File: src/rtl/sim_trig_pkg.sv
// Shared types and constants for the simulation frame trigger.
// Imported by the synchronizer/edge sub-module and the top.
package sim_trig_pkg;

  typedef enum logic [2:0] {
    IDLE = 3'd0,
    LOAD = 3'd1,
    RUN  = 3'd2,
    DUMP = 3'd3,
    DONE = 3'd4
  } trig_state_e;

  localparam int CW_DEFAULT  = 32;
  localparam int SYNC_STAGES = 2;

endpackage

File: src/rtl/sim_vs_edge.sv
// Multi-flop synchronizer for an asynchronous input.
// Emits either the synchronized level or a one-cycle falling-edge pulse.
module sim_vs_edge
  import sim_trig_pkg::*;
#(
  parameter bit RST_VAL   = 1'b0,
  parameter bit FALL_EDGE = 1'b0
) (
  input  logic clk,
  input  logic rst_n,
  input  logic async_i,
  output logic sig_o
);

  logic [SYNC_STAGES-1:0] sync_q, sync_d;

  always_comb begin
    sync_d = {sync_q[SYNC_STAGES-2:0], async_i};
  end

  // NOTE: sequential state is assigned with <= so every flop samples pre-edge values.
  always_ff @(posedge clk or negedge rst_n) begin
    if (!rst_n) sync_q <= {SYNC_STAGES{RST_VAL}};
    else        sync_q <= sync_d;
  end

  generate
    if (FALL_EDGE) begin : g_edge
      logic prev_q, prev_d;

      always_comb begin
        prev_d = sync_q[SYNC_STAGES-1];
      end

      always_ff @(posedge clk or negedge rst_n) begin
        if (!rst_n) prev_q <= RST_VAL;
        else        prev_q <= prev_d;
      end

      assign sig_o = prev_q & ~sync_q[SYNC_STAGES-1];
    end else begin : g_level
      assign sig_o = sync_q[SYNC_STAGES-1];
    end
  endgenerate

endmodule

File: src/rtl/sim_frame_trigger.sv
// Frame counter and one-shot dump window / finish request driven by VGA vsync,
// gated on completion of the ROM download.
module sim_frame_trigger
  import sim_trig_pkg::*;
#(
  parameter int DUMP_START = 0,
  parameter int DUMP_LEN   = 0,
  parameter int MAX_FRAMES = 0,
  parameter bit WAIT_DL    = 1'b1,
  parameter int CW         = CW_DEFAULT
) (
  input  logic          clk,
  input  logic          rst_n,
  input  logic          vs,
  input  logic          downloading,
  output logic [CW-1:0] frame_cnt,
  output logic          frame_stb,
  output logic          dump_on,
  output logic          dump_start_stb,
  output logic          dump_stop_stb,
  output logic          sim_finish
);

  localparam logic [CW-1:0] START_C = CW'(DUMP_START);
  localparam logic [CW-1:0] LEN_C   = CW'(DUMP_LEN);
  localparam logic [CW-1:0] MAX_C   = CW'(MAX_FRAMES);
  localparam trig_state_e   RESET_ST = WAIT_DL ? IDLE : RUN;

  logic vs_fall, dl_s;

  sim_vs_edge #(.RST_VAL(1'b1), .FALL_EDGE(1'b1)) u_vs_sync (
    .clk     (clk),
    .rst_n   (rst_n),
    .async_i (vs),
    .sig_o   (vs_fall)
  );

  sim_vs_edge #(.RST_VAL(1'b0), .FALL_EDGE(1'b0)) u_dl_sync (
    .clk     (clk),
    .rst_n   (rst_n),
    .async_i (downloading),
    .sig_o   (dl_s)
  );

  trig_state_e   state_q, state_d;
  logic [CW-1:0] cnt_q, cnt_d, win_q, win_d, cnt_inc, win_inc;
  logic          opened_q, opened_d, dump_on_q, dump_on_d, finish_q, finish_d;
  logic          frame_stb_q, frame_stb_d, start_stb_q, start_stb_d, stop_stb_q, stop_stb_d;
  logic          hit_max, hit_start, hit_len;

  always_comb begin
    // NOTE: every _d is given its hold value before the case so no path infers a latch.
    state_d     = state_q;
    cnt_d       = cnt_q;
    win_d       = win_q;
    opened_d    = opened_q;
    dump_on_d   = dump_on_q;
    finish_d    = finish_q;
    frame_stb_d = 1'b0;
    start_stb_d = 1'b0;
    stop_stb_d  = 1'b0;
    cnt_inc     = cnt_q + 1'b1;
    win_inc     = win_q + 1'b1;
    hit_max     = (MAX_FRAMES != 0) && (cnt_inc == MAX_C);
    hit_start   = !opened_q && (cnt_q == START_C);
    hit_len     = (DUMP_LEN != 0) && (win_inc == LEN_C);

    unique case (state_q)
      IDLE: if (dl_s)  state_d = LOAD;
      LOAD: if (!dl_s) state_d = RUN;
      RUN, DUMP: begin
        if (dl_s) begin
          // A new download pauses counting; the window latch survives the pause.
          state_d = LOAD;
          if (dump_on_q) begin
            dump_on_d  = 1'b0;
            stop_stb_d = 1'b1;
          end
        end else if (vs_fall) begin
          cnt_d       = cnt_inc;
          frame_stb_d = 1'b1;
          if (state_q == DUMP) win_d = win_inc;
          if (hit_max) begin
            state_d    = DONE;
            finish_d   = 1'b1;
            dump_on_d  = 1'b0;
            stop_stb_d = dump_on_q;
          end else if (state_q == RUN && hit_start) begin
            state_d     = DUMP;
            dump_on_d   = 1'b1;
            start_stb_d = 1'b1;
            opened_d    = 1'b1;
          end else if (state_q == DUMP && hit_len) begin
            state_d    = RUN;
            dump_on_d  = 1'b0;
            stop_stb_d = 1'b1;
          end
        end
      end
      DONE: begin
      end
      default: state_d = RESET_ST;
    endcase
  end

  always_ff @(posedge clk or negedge rst_n) begin
    if (!rst_n) begin
      state_q     <= RESET_ST;
      cnt_q       <= '0;
      win_q       <= '0;
      opened_q    <= 1'b0;
      dump_on_q   <= 1'b0;
      finish_q    <= 1'b0;
      frame_stb_q <= 1'b0;
      start_stb_q <= 1'b0;
      stop_stb_q  <= 1'b0;
    end else begin
      state_q     <= state_d;
      cnt_q       <= cnt_d;
      win_q       <= win_d;
      opened_q    <= opened_d;
      dump_on_q   <= dump_on_d;
      finish_q    <= finish_d;
      frame_stb_q <= frame_stb_d;
      start_stb_q <= start_stb_d;
      stop_stb_q  <= stop_stb_d;
    end
  end

  assign frame_cnt      = cnt_q;
  assign frame_stb      = frame_stb_q;
  assign dump_on        = dump_on_q;
  assign dump_start_stb = start_stb_q;
  assign dump_stop_stb  = stop_stb_q;
  assign sim_finish     = finish_q;

endmodule

File: config.mk
export PLATFORM = asap7
export DESIGN_NAME = sim_frame_trigger
export DESIGN_NICKNAME = d
export VERILOG_FILES = /design/src/rtl/sim_trig_pkg.sv /design/src/rtl/sim_vs_edge.sv /design/src/rtl/sim_frame_trigger.sv
export SDC_FILE = /design/constraint.sdc
export NUM_CORES = 1
export LEC_CHECK = 0
export BUFFER_PORTS_ARGS = -buffer_cell BUFx4_ASAP7_75t_R
export CAP_MARGIN = 5
export CORE_ASPECT_RATIO = 2
export CORE_UTILIZATION = 30
export CORNER = BC
export CTS_BUF_LIST = BUFx4_ASAP7_75t_R BUFx8_ASAP7_75t_R
export CTS_CLUSTER_DIAMETER = 8
export DETAILED_ROUTE_END_ITERATION = 16
export HOLD_SLACK_MARGIN = 3.0
export SYNTH_ARGS = -nofsm -noshare
export SYNTH_HDL_FRONTEND = slang
export SYNTH_SLANG_ARGS = --single-unit
File: constraint.sdc
# times in ps, capacitances in fF
create_clock -name clk -period 290 [get_ports clk]
set_clock_uncertainty 5 [all_clocks]
set_input_delay 58 -clock clk [delete_from_list [all_inputs] [get_ports clk]]
set_output_delay 58 -clock clk [all_outputs]
set_load 3 [all_outputs]
# After elaboration in Yosys (flattened, before gate mapping)
# Cells that the tools add are included.
[classes]
addsub = 1
n_mul = 0
div = 0
n_lt_le_gt_ge = 0
eq_ne = 8
shifts = 0
muxes = 19
bitwise = 4
n_reduce_logical = 12
[op_table]
columns = ["cell", "count"]
rows = [
  ["adder 32 x 1 -> 32 bit (second input constant)", 1],
  ["logical NOT 32 bit", 1],
  ["2-to-1 mux 3 bit", 5],
  ["2-to-1 mux 1 bit", 13],
  ["one-hot mux 3 bit (4 select lines)", 1],
  ["equality test 3 x 2 -> 1 bit (second input constant)", 2],
  ["AND reduction 3 bit", 2],
  ["AND reduction 5 bit", 1],
  ["AND reduction 4 bit", 1],
  ["nonzero test 2 bit", 2],
  ["equality test 3 x 1 -> 1 bit (second input constant)", 1],
  ["equality test 3 bit (second input constant)", 1],
  ["logical NOT 3 bit", 1],
  ["!= test 3 x 1 -> 1 bit (second input constant)", 1],
  ["!= test 3 x 2 -> 1 bit (second input constant)", 1],
  ["NOT 1 bit", 3],
  ["logical AND 1 bit", 2],
  ["!= test 2 x 1 -> 1 bit (second input constant)", 1],
  ["!= test 2 bit (second input constant)", 1],
  ["OR reduction 2 bit", 1],
  ["AND 1 bit", 1],
  ["logical NOT 1 bit", 1],
]
[word_totals]
regBits = 45
latch_bits = 0
ramBits = 0
romBits = 0
out_inout_bits = 37
n_memories = 0

# Longest topological paths before layout
# Gate-level depths: netlist of run 1.
[depth]
ltp_word = 7
ltp_mapped = 7

# Hierarchy
# A second synthesis of run 1 with hierarchy kept.
[hier_totals]
cells_unflattened = 193
area_unflattened_um2 = 30.735
[modules_own_cells]
columns = ["mod", "n_inst", "cells_per_inst", "area_each_um2", "seq_area_each_um2"]
rows = [
  ["sim_frame_trigger", 1, 181, 28.329, 14.784],
  ["sim_vs_edge at u_vs_sync", 1, 7, 1.458, 1.137],
  ["sim_vs_edge at u_dl_sync", 1, 5, 0.948, 0.758],
]

# Worst setup path after synthesis of run 1
# OpenSTA, ideal clock, no wires.
[synth_path]
path_kind = "reg-to-reg"
startpoint = "reg cnt_q[0] (netlist: frame_cnt[0])"
endpoint = "reg cnt_q[24] (netlist: frame_cnt[24])"
setup_ps = 15.4
arrival_time_ps = 214.2
required_time_ps = 269.6
path_slack_ps = 55.4
path_stages_with_launch = 7
path_buffers = 1
path_cell_list = "DFFASRHQNx1 OR2x2 OR5x1 OR5x2 BUFx6f OR4x1 XNOR2x1"
[synth_between]
elab_chain_cells = 1
[synth_lines]
columns = ["item", "line", "rtl"]
rows = [
  ["start: declaration", "sim_frame_trigger.sv:46", "logic [CW-1:0] cnt_q, cnt_d, win_q, win_d, cnt_inc, win_inc;"],
  ["start signal: assignment", "sim_frame_trigger.sv:119", "cnt_q <= cnt_d;"],
  ["adder 32 x 1 -> 32 bit", "sim_frame_trigger.sv:62", "cnt_inc = cnt_q + 1'b1;"],
]
# Every way passes these cells.
# A chain may end at the register's enable or synchronous reset.

# Worst setup path in the final report of run 1
[layout_path]
startpoint = "reg cnt_q[0] (netlist: frame_cnt[0])"
endpoint = "reg cnt_q[18] (netlist: frame_cnt[18])"
# Same word-level chain as after synthesis.

==> impl_metrics.toml, run 1 <==
[timing]
final.setup.worst_slack_ps = 33.4
layout_min_cycle_time_ps = 257
unrepaired_setup_endpoints_after_global_routing = "no"
finalCritPeriodShare = 0.885
finalSetupViolCount = 0
hold_viol = 0
finalSetupTns_ps = 0
tightestPinTransition_ps = 104
timing.slew.headroom = 0.674
final_max_slew_viol_count = 0
fmax_mhz = 3900

[synthesis]
syn_avg_cell_area_sq_um = 0.159
ys_seq_area_frac = 0.545
post_synth_num_cell_types = 25
synth.top_cell.area_share = 0.545
post_synthesis_sequential_element_count = 44
syn-cell-area_sq_um = 30.6
ys_async_sr_fraction = 1.00
syn-instance-count = 193
yosysWarningCount = 1
synthTopCellsByArea = "DFFASRHQNx1_ASAP7_75t_R 55%, XNOR2x2_ASAP7_75t_R 10%, INVx1_ASAP7_75t_R 6.4%"
synthFlopType = "DFFASRHQNx1_ASAP7_75t_R"
area_leader_netlist = "DFFASRHQNx1_ASAP7_75t_R"

[setup_path]
critical-path-top-delay-family = "simple AND/OR/NAND/NOR gates"
cp.required_ps = 315
setup.worst_path.start_class = "flop"
timing.critical_path.depth = 5
critPathCaptureType = "flop"
worst-path-buf-inv = 0
reg2reg_from = "frame_cnt[0]$_DFFE_PN0P_"
cp_slowest_cell = "OR5x2_ASAP7_75t_R"
r2r_slack_ps = 33
r2r_end = "frame_cnt[18]$_DFFE_PN0P_"
worst-path-max-fanout = 16
path_class = "reg2reg"
critPathMaxStageDelay_ps = 60
critical_path.most_common_cell = "OR5x1_ASAP7_75t_R"
cell_chain_critical_path = "OR2x2 -> OR5x1 -> OR5x2 -> OR5x1 -> XNOR2x2"
critical_path_arrival_ps = 282
worstRegToRegCells = 5

[floorplan]
top_ports = 41
rows = 52
die_height_microns = 16.3
core_box_area_sq_um = 99.3
dieArea_sq_um = 149
die_width_microns = 9.14
effective_utilization_at_floorplan = 0.308

[detailed_routing]
post_drt_via_cell_ratio = 5.11
avgRoutedWirePerCell_microns = 1.53
drt_drc_violations_left = 0
final_antenna_net_count = 0
routed-via-count = 1957
drt-total-wl_microns = 587
detailedRoute.firstIterationViolations = 41
drt_first_pass_iters = 2

[layout]
antenna_cells_inserted = 0
finish.utilization = 0.402
syn_to_final_growth_pct = 30.3
layout-drive-gt1-share = 0.294
design.final.nets = 282
final_area_sq_um = 39.9
final_cell_count_no_fill = 383

[place]
globalplace.congestion = 0.487
post_placement_worst_setup_slack_ps = 37.2
port_buffers = 39
hpwl_microns = 464
placed_cell_area_sq_um = 39.2
place.detailed.instances = 375

[clocking]
ctsRootBufferMaster = "BUFx4_ASAP7_75t_R"
postCtsSetupBuffers = 0
cts-root-to-sink-buffers = 2
tritoncts_num_sinks = 44
clk-insertion-delay-late_ps = 43
tritoncts_clock_tree = "done"
cts_buffers = 5
cells_resized_by_post_cts_repair = 0
cts.hold.buffers_added = 0
h-tree-depth = 2
clk_transition_reported_paths_ps = 19

[power_and_ir_drop]
vdd_ir_drop_max_mv = 3.27
cellLeakagePower_uw = 0.0190
p_per_area_nw_per_um2 = 9100

[grt]
grt_use_total = 0.0517
grt_pass1_vias = 1930
pin_count_of_the_biggest_net_entering_global_routing = 45
wire_length_of_the_first_global_routing_pass_microns = 963
gr-total-overflow = 0

[hold_path]
hold_path_class = "in2reg"
worst_hold_path.num_cells = 1
hold_path.startpoint = "downloading"
worst_hold_path.endpoint = "u_dl_sync.sync_q[0]$_DFF_PN0_"

[run_status]
outcome = "complete, no violations"

[flow_run]
cap_violations = 0
==> power by group <==
part,internal (uW),switching [uW],leakage (uW)
combinational,36.5,35.0,0.0139
clock,46.6,77.3,0.000527
sequential,155,12.5,0.00455
==> area by class of cell <==
type / instances / area [sq um]
fillers: 541 / 59.4
flip-flops and latches: 44 / 16.7
multi-input cells: 95 / 11.3
repair buffers: 42 / 4.24
well taps: 104 / 3.03
inverters: 45 / 1.97
tie cells: 45 / 1.97
clock buffers: 5 / 0.510
clock inverters: 3 / 0.219
==> state kept, by name (all words and copies together), names as in the netlist <==
register	flops
opened_q	1
frame_stb	1
u_vs_sync.g_edge.prev_q	1
u_dl_sync.sync_q	2
frame_cnt	32
state_q	2
dump_on	1
dump_start_stb	1
dump_stop_stb	1
u_vs_sync.sync_q	2
==> how the worst max path moves through the flow <==
stage	start	end
after CTS	frame_cnt[0]$_DFFE_PN0P_	frame_cnt[25]$_DFFE_PN0P_
after global placement	frame_cnt[0]$_DFFE_PN0P_	frame_cnt[18]$_DFFE_PN0P_
final	frame_cnt[0]$_DFFE_PN0P_	frame_cnt[18]$_DFFE_PN0P_
after floorplan	frame_cnt[0]$_DFFE_PN0P_	frame_cnt[24]$_DFFE_PN0P_
after global routing	frame_cnt[0]$_DFFE_PN0P_	frame_cnt[18]$_DFFE_PN0P_
after detailed placement	frame_cnt[0]$_DFFE_PN0P_	frame_cnt[25]$_DFFE_PN0P_
==> per-stage QoR <==
stage | hold slack, ps | total power [uW]
floorplan | 25.8 | 218
global placement | 26.2 | 243
detailed placement | 26.7 | 244
CTS | 10.6 | 367
global route | 8.48 | 377
finish | 12.3 | 363
==> cells in the mapped netlist, types with 2 or more instances <==
cell type	n
INVx1_ASAP7_75t_R	45
XNOR2x2_ASAP7_75t_R	19
OA21x2_ASAP7_75t_R	2
AND2x2_ASAP7_75t_R	6
BUFx2_ASAP7_75t_R	5
DFFASRHQNx1_ASAP7_75t_R	44
AO21x1_ASAP7_75t_R	2
AND3x1_ASAP7_75t_R	2
OR2x2_ASAP7_75t_R	4
OR3x1_ASAP7_75t_R	14
XNOR2x1_ASAP7_75t_R	8
OR4x1_ASAP7_75t_R	13
AND4x1_ASAP7_75t_R	4
OR5x1_ASAP7_75t_R	7
OAI21x1_ASAP7_75t_R	4
AND5x1_ASAP7_75t_R	5
==> cells by family after synthesis <==
group | share of synthesized area
AND/OR/NAND/NOR | 0.187
other | 0.00286
AO/OA/AOI/OAI | 0.0362
buffers and inverters | 0.0838
flip-flops | 0.545
XOR/XNOR | 0.145
==> layout by cell type (no fill, tap or decap) <==
| cell | n |
|---|---|
| INVx1_ASAP7_75t_R | 45 |
| BUFx4_ASAP7_75t_R | 44 |
| DFFASRHQNx1_ASAP7_75t_R | 44 |
| TIEHIx1_ASAP7_75t_R | 44 |
| XNOR2x2_ASAP7_75t_R | 19 |
| OR3x1_ASAP7_75t_R | 14 |
| OR4x1_ASAP7_75t_R | 13 |
| XNOR2x1_ASAP7_75t_R | 8 |
| OR5x1_ASAP7_75t_R | 7 |
| AND2x2_ASAP7_75t_R | 6 |
| AND5x1_ASAP7_75t_R | 5 |
| AND4x1_ASAP7_75t_R | 4 |
| OR2x2_ASAP7_75t_R | 4 |
| OAI21x1_ASAP7_75t_R | 4 |
| BUFx3_ASAP7_75t_R | 3 |
| AND3x1_ASAP7_75t_R | 2 |
| AO21x1_ASAP7_75t_R | 2 |
| OA21x2_ASAP7_75t_R | 2 |
| OR5x2_ASAP7_75t_R | 1 |
| AO221x1_ASAP7_75t_R | 1 |
| NOR2x1_ASAP7_75t_R | 1 |
| AOI21x1_ASAP7_75t_R | 1 |
| NAND2x1_ASAP7_75t_R | 1 |
| TIELOx1_ASAP7_75t_R | 1 |
| INVx3_ASAP7_75t_R | 1 |
| INVx4_ASAP7_75t_R | 1 |
| INVx2_ASAP7_75t_R | 1 |
==> metal layers <==
layer	routed length, microns	track usage
M2	192	0.0958
M3	333	0.113
M4	32	0.0153
M5	29	0.0266
M6	0	0
M7	0	0
Note: power is estimated with default switching activity, not from simulation.
==> run 2, diff against run 1 <==
- CTS_BUF_LIST: BUFx4_ASAP7_75t_R BUFx8_ASAP7_75t_R -> unset
==> run 2 against run 1 <==
Compared with the run above: worst hold slack got worse by 0.077 ps; sequential cell count unchanged; die area unchanged; utilization increased by 0.18 points; register-to-register slack about the same; largest power group unchanged; critical path type unchanged; critical path depth unchanged; clock-buffer cell count increased by 1; non-clock buffer count unchanged; critical endpoint unchanged; fmax decreased by 0.34%; sequential power about the same; worst setup slack got worse by 0.86 ps.
==> impl_metrics.toml, run 2 (same netlist as run 1, synthesis figures left out) <==
[grt]
grt_use_total = 0.0517
wire_length_of_the_first_global_routing_pass_microns = 963
grt_pass1_vias = 1927
pin_count_of_the_biggest_net_entering_global_routing = 45
gr-total-overflow = 0

[timing]
finalSetupTns_ps = 0
timing.slew.headroom = 0.673
final_max_slew_viol_count = 0
finalSetupViolCount = 0
tightestPinTransition_ps = 105
layout_min_cycle_time_ps = 257
hold_viol = 0
finalCritPeriodShare = 0.888
fmax_mhz = 3880
unrepaired_setup_endpoints_after_global_routing = "no"

[setup_path]
worst-path-buf-inv = 0
path_class = "reg2reg"
setup.worst_path.start_class = "flop"
worst-path-max-fanout = 16
cp_slowest_cell = "OR5x2_ASAP7_75t_R"
critical_path_arrival_ps = 283
cell_chain_critical_path = "OR2x2 -> OR5x1 -> OR5x2 -> OR5x1 -> XNOR2x2"
critical-path-top-delay-family = "simple AND/OR/NAND/NOR gates"
critical_path.most_common_cell = "OR5x1_ASAP7_75t_R"
critPathCaptureType = "flop"
cp.required_ps = 315
critPathMaxStageDelay_ps = 60

[detailed_routing]
drt_first_pass_iters = 2
drt_drc_violations_left = 0
routed-via-count = 1952
avgRoutedWirePerCell_microns = 1.54
final_antenna_net_count = 0
detailedRoute.firstIterationViolations = 51
post_drt_via_cell_ratio = 5.10
drt-total-wl_microns = 588

[power_and_ir_drop]
seqPwrFrac = 0.436
p_per_area_nw_per_um2 = 9610
vdd_ir_drop_max_mv = 3.25
cellLeakagePower_uw = 0.0192
power.share.clock = 0.378
sw_frac_of_total = 0.324
intPower_uw = 260
p_comb_frac = 0.186
switchingPower_uw = 125

[layout]
final_cell_count_no_fill = 383
syn_to_final_growth_pct = 30.9
largest_register_ffs = 32
most-common-layout-cells = "45 x INVx1_ASAP7_75t_R, 44 x BUFx4_ASAP7_75t_R, 44 x DFFASRHQNx1_ASAP7_75t_R, 44 x TIEHIx1_ASAP7_75t_R, 19 x XNOR2x2_ASAP7_75t_R"
layout-drive-gt1-share = 0.294
final_area_sq_um = 40.1
layout_commonest_cell = "INVx1_ASAP7_75t_R"
design.final.nets = 282
fill_cells = 544
antenna_cells_inserted = 0

[floorplan]
die_height_microns = 16.3
die_width_microns = 9.14
dieArea_sq_um = 149
rows = 52
core_box_area_sq_um = 99.3
top_ports = 41
effective_utilization_at_floorplan = 0.308

[clocking]
h-tree-depth = 2
ctsRootBufferMaster = "BUFx4_ASAP7_75t_R"
cells_resized_by_post_cts_repair = 0
cts.hold.buffers_added = 0
cts_buffers = 5
clk-insertion-delay-late_ps = 43
cts-root-to-sink-buffers = 2
tritoncts_num_sinks = 44
clk_transition_reported_paths_ps = 19
postCtsSetupBuffers = 0
tritoncts_clock_tree = "done"

[place]
placed_cell_area_sq_um = 39.2
place.detailed.instances = 375
globalplace.congestion = 0.487
port_buffers = 39
hpwl_microns = 464

[hold_path]
hold_path_class = "in2reg"

[flow_run]
cap_violations = 0

[run_status]
outcome = "complete, no violations"
-- run 2: changes by cell type in the layout (fill, tap and decap cells not counted) --
cell                before  now
INVx2_ASAP7_75t_R        1    0
BUFx12_ASAP7_75t_R       0    1
-- run 2: area by class of cell --
| type | instances | area [sq um] | area share |
|---|---|---|---|
| Clock inverter | 2 | 0.160 | 0.00400 |
| Sequential cell | 44 | 16.7 | 0.416 |
| Inverter | 45 | 1.97 | 0.0491 |
| Timing Repair Buffer | 42 | 4.24 | 0.106 |
| Clock buffer | 6 | 0.744 | 0.0186 |
| Tie cell | 45 | 1.97 | 0.0491 |
| Tap cell | 104 | 3.03 | 0.0757 |
| Multi-Input combinational cell | 95 | 11.3 | 0.281 |
-- run 2: routing by layer --
layer / track usage / up-vias / wire [microns] / part of all wire
M4: 0.0153 / 24 / 32 / 0.054
M7: 0 / - / 0 / 0
M3: 0.113 / 83 / 334 / 0.57
M5: 0.0266 / 0 / 29 / 0.049
M1: - / 737 / - / -
M6: 0 / 0 / 0 / 0
M2: 0.0958 / 1108 / 191 / 0.32
-- run 2: power by group through the flow --
stage	registers [uW]	clock network, uW	logic, uW
after floorplan	170	0	48.3
after global placement	172	0	71.5
after detailed placement	172	0	72.2
after CTS	168	149	72.4
after global routing	168	156	74.9
final	168	146	71.7
-- run 2: per-stage QoR --
stage                     total power (uW)  hold slack (ps)  utilization  worst slack (ps)
final                                  385             12.2        0.403              32.6
after global routing                   399             8.48        0.403              28.0
after CTS                              389             10.6        0.403              33.4
after detailed placement               244             26.7        0.394              37.2
after global placement                 243             26.2        0.394              40.2
after floorplan                        218             25.8            -              55.4
-- run 2: worst register-to-register path, delay by kind of cell, from the launching register on --
kind / cells / stage delay [ps]
flip-flops: 1 / 52
XOR/XNOR: 1 / 22
AND/OR/NAND/NOR: 4 / 166
-- run 2: final timing paths --
path,depth (start not counted),slack (ps),startpoint,end
setup reg to reg,5,33,frame_cnt[0]$_DFFE_PN0P_,frame_cnt[18]$_DFFE_PN0P_
hold / removal,1,12,downloading,u_dl_sync.sync_q[0]$_DFF_PN0_
max in group asynchronous,1,206,rst_n,u_vs_sync.sync_q[1]$_DFF_PN1_
setup / recovery,5,33,frame_cnt[0]$_DFFE_PN0P_,frame_cnt[18]$_DFFE_PN0P_
hold reg to reg,1,26,u_vs_sync.sync_q[0]$_DFF_PN1_,u_vs_sync.sync_q[1]$_DFF_PN1_
min in group asynchronous,1,15,rst_n,frame_cnt[23]$_DFFE_PN0P_
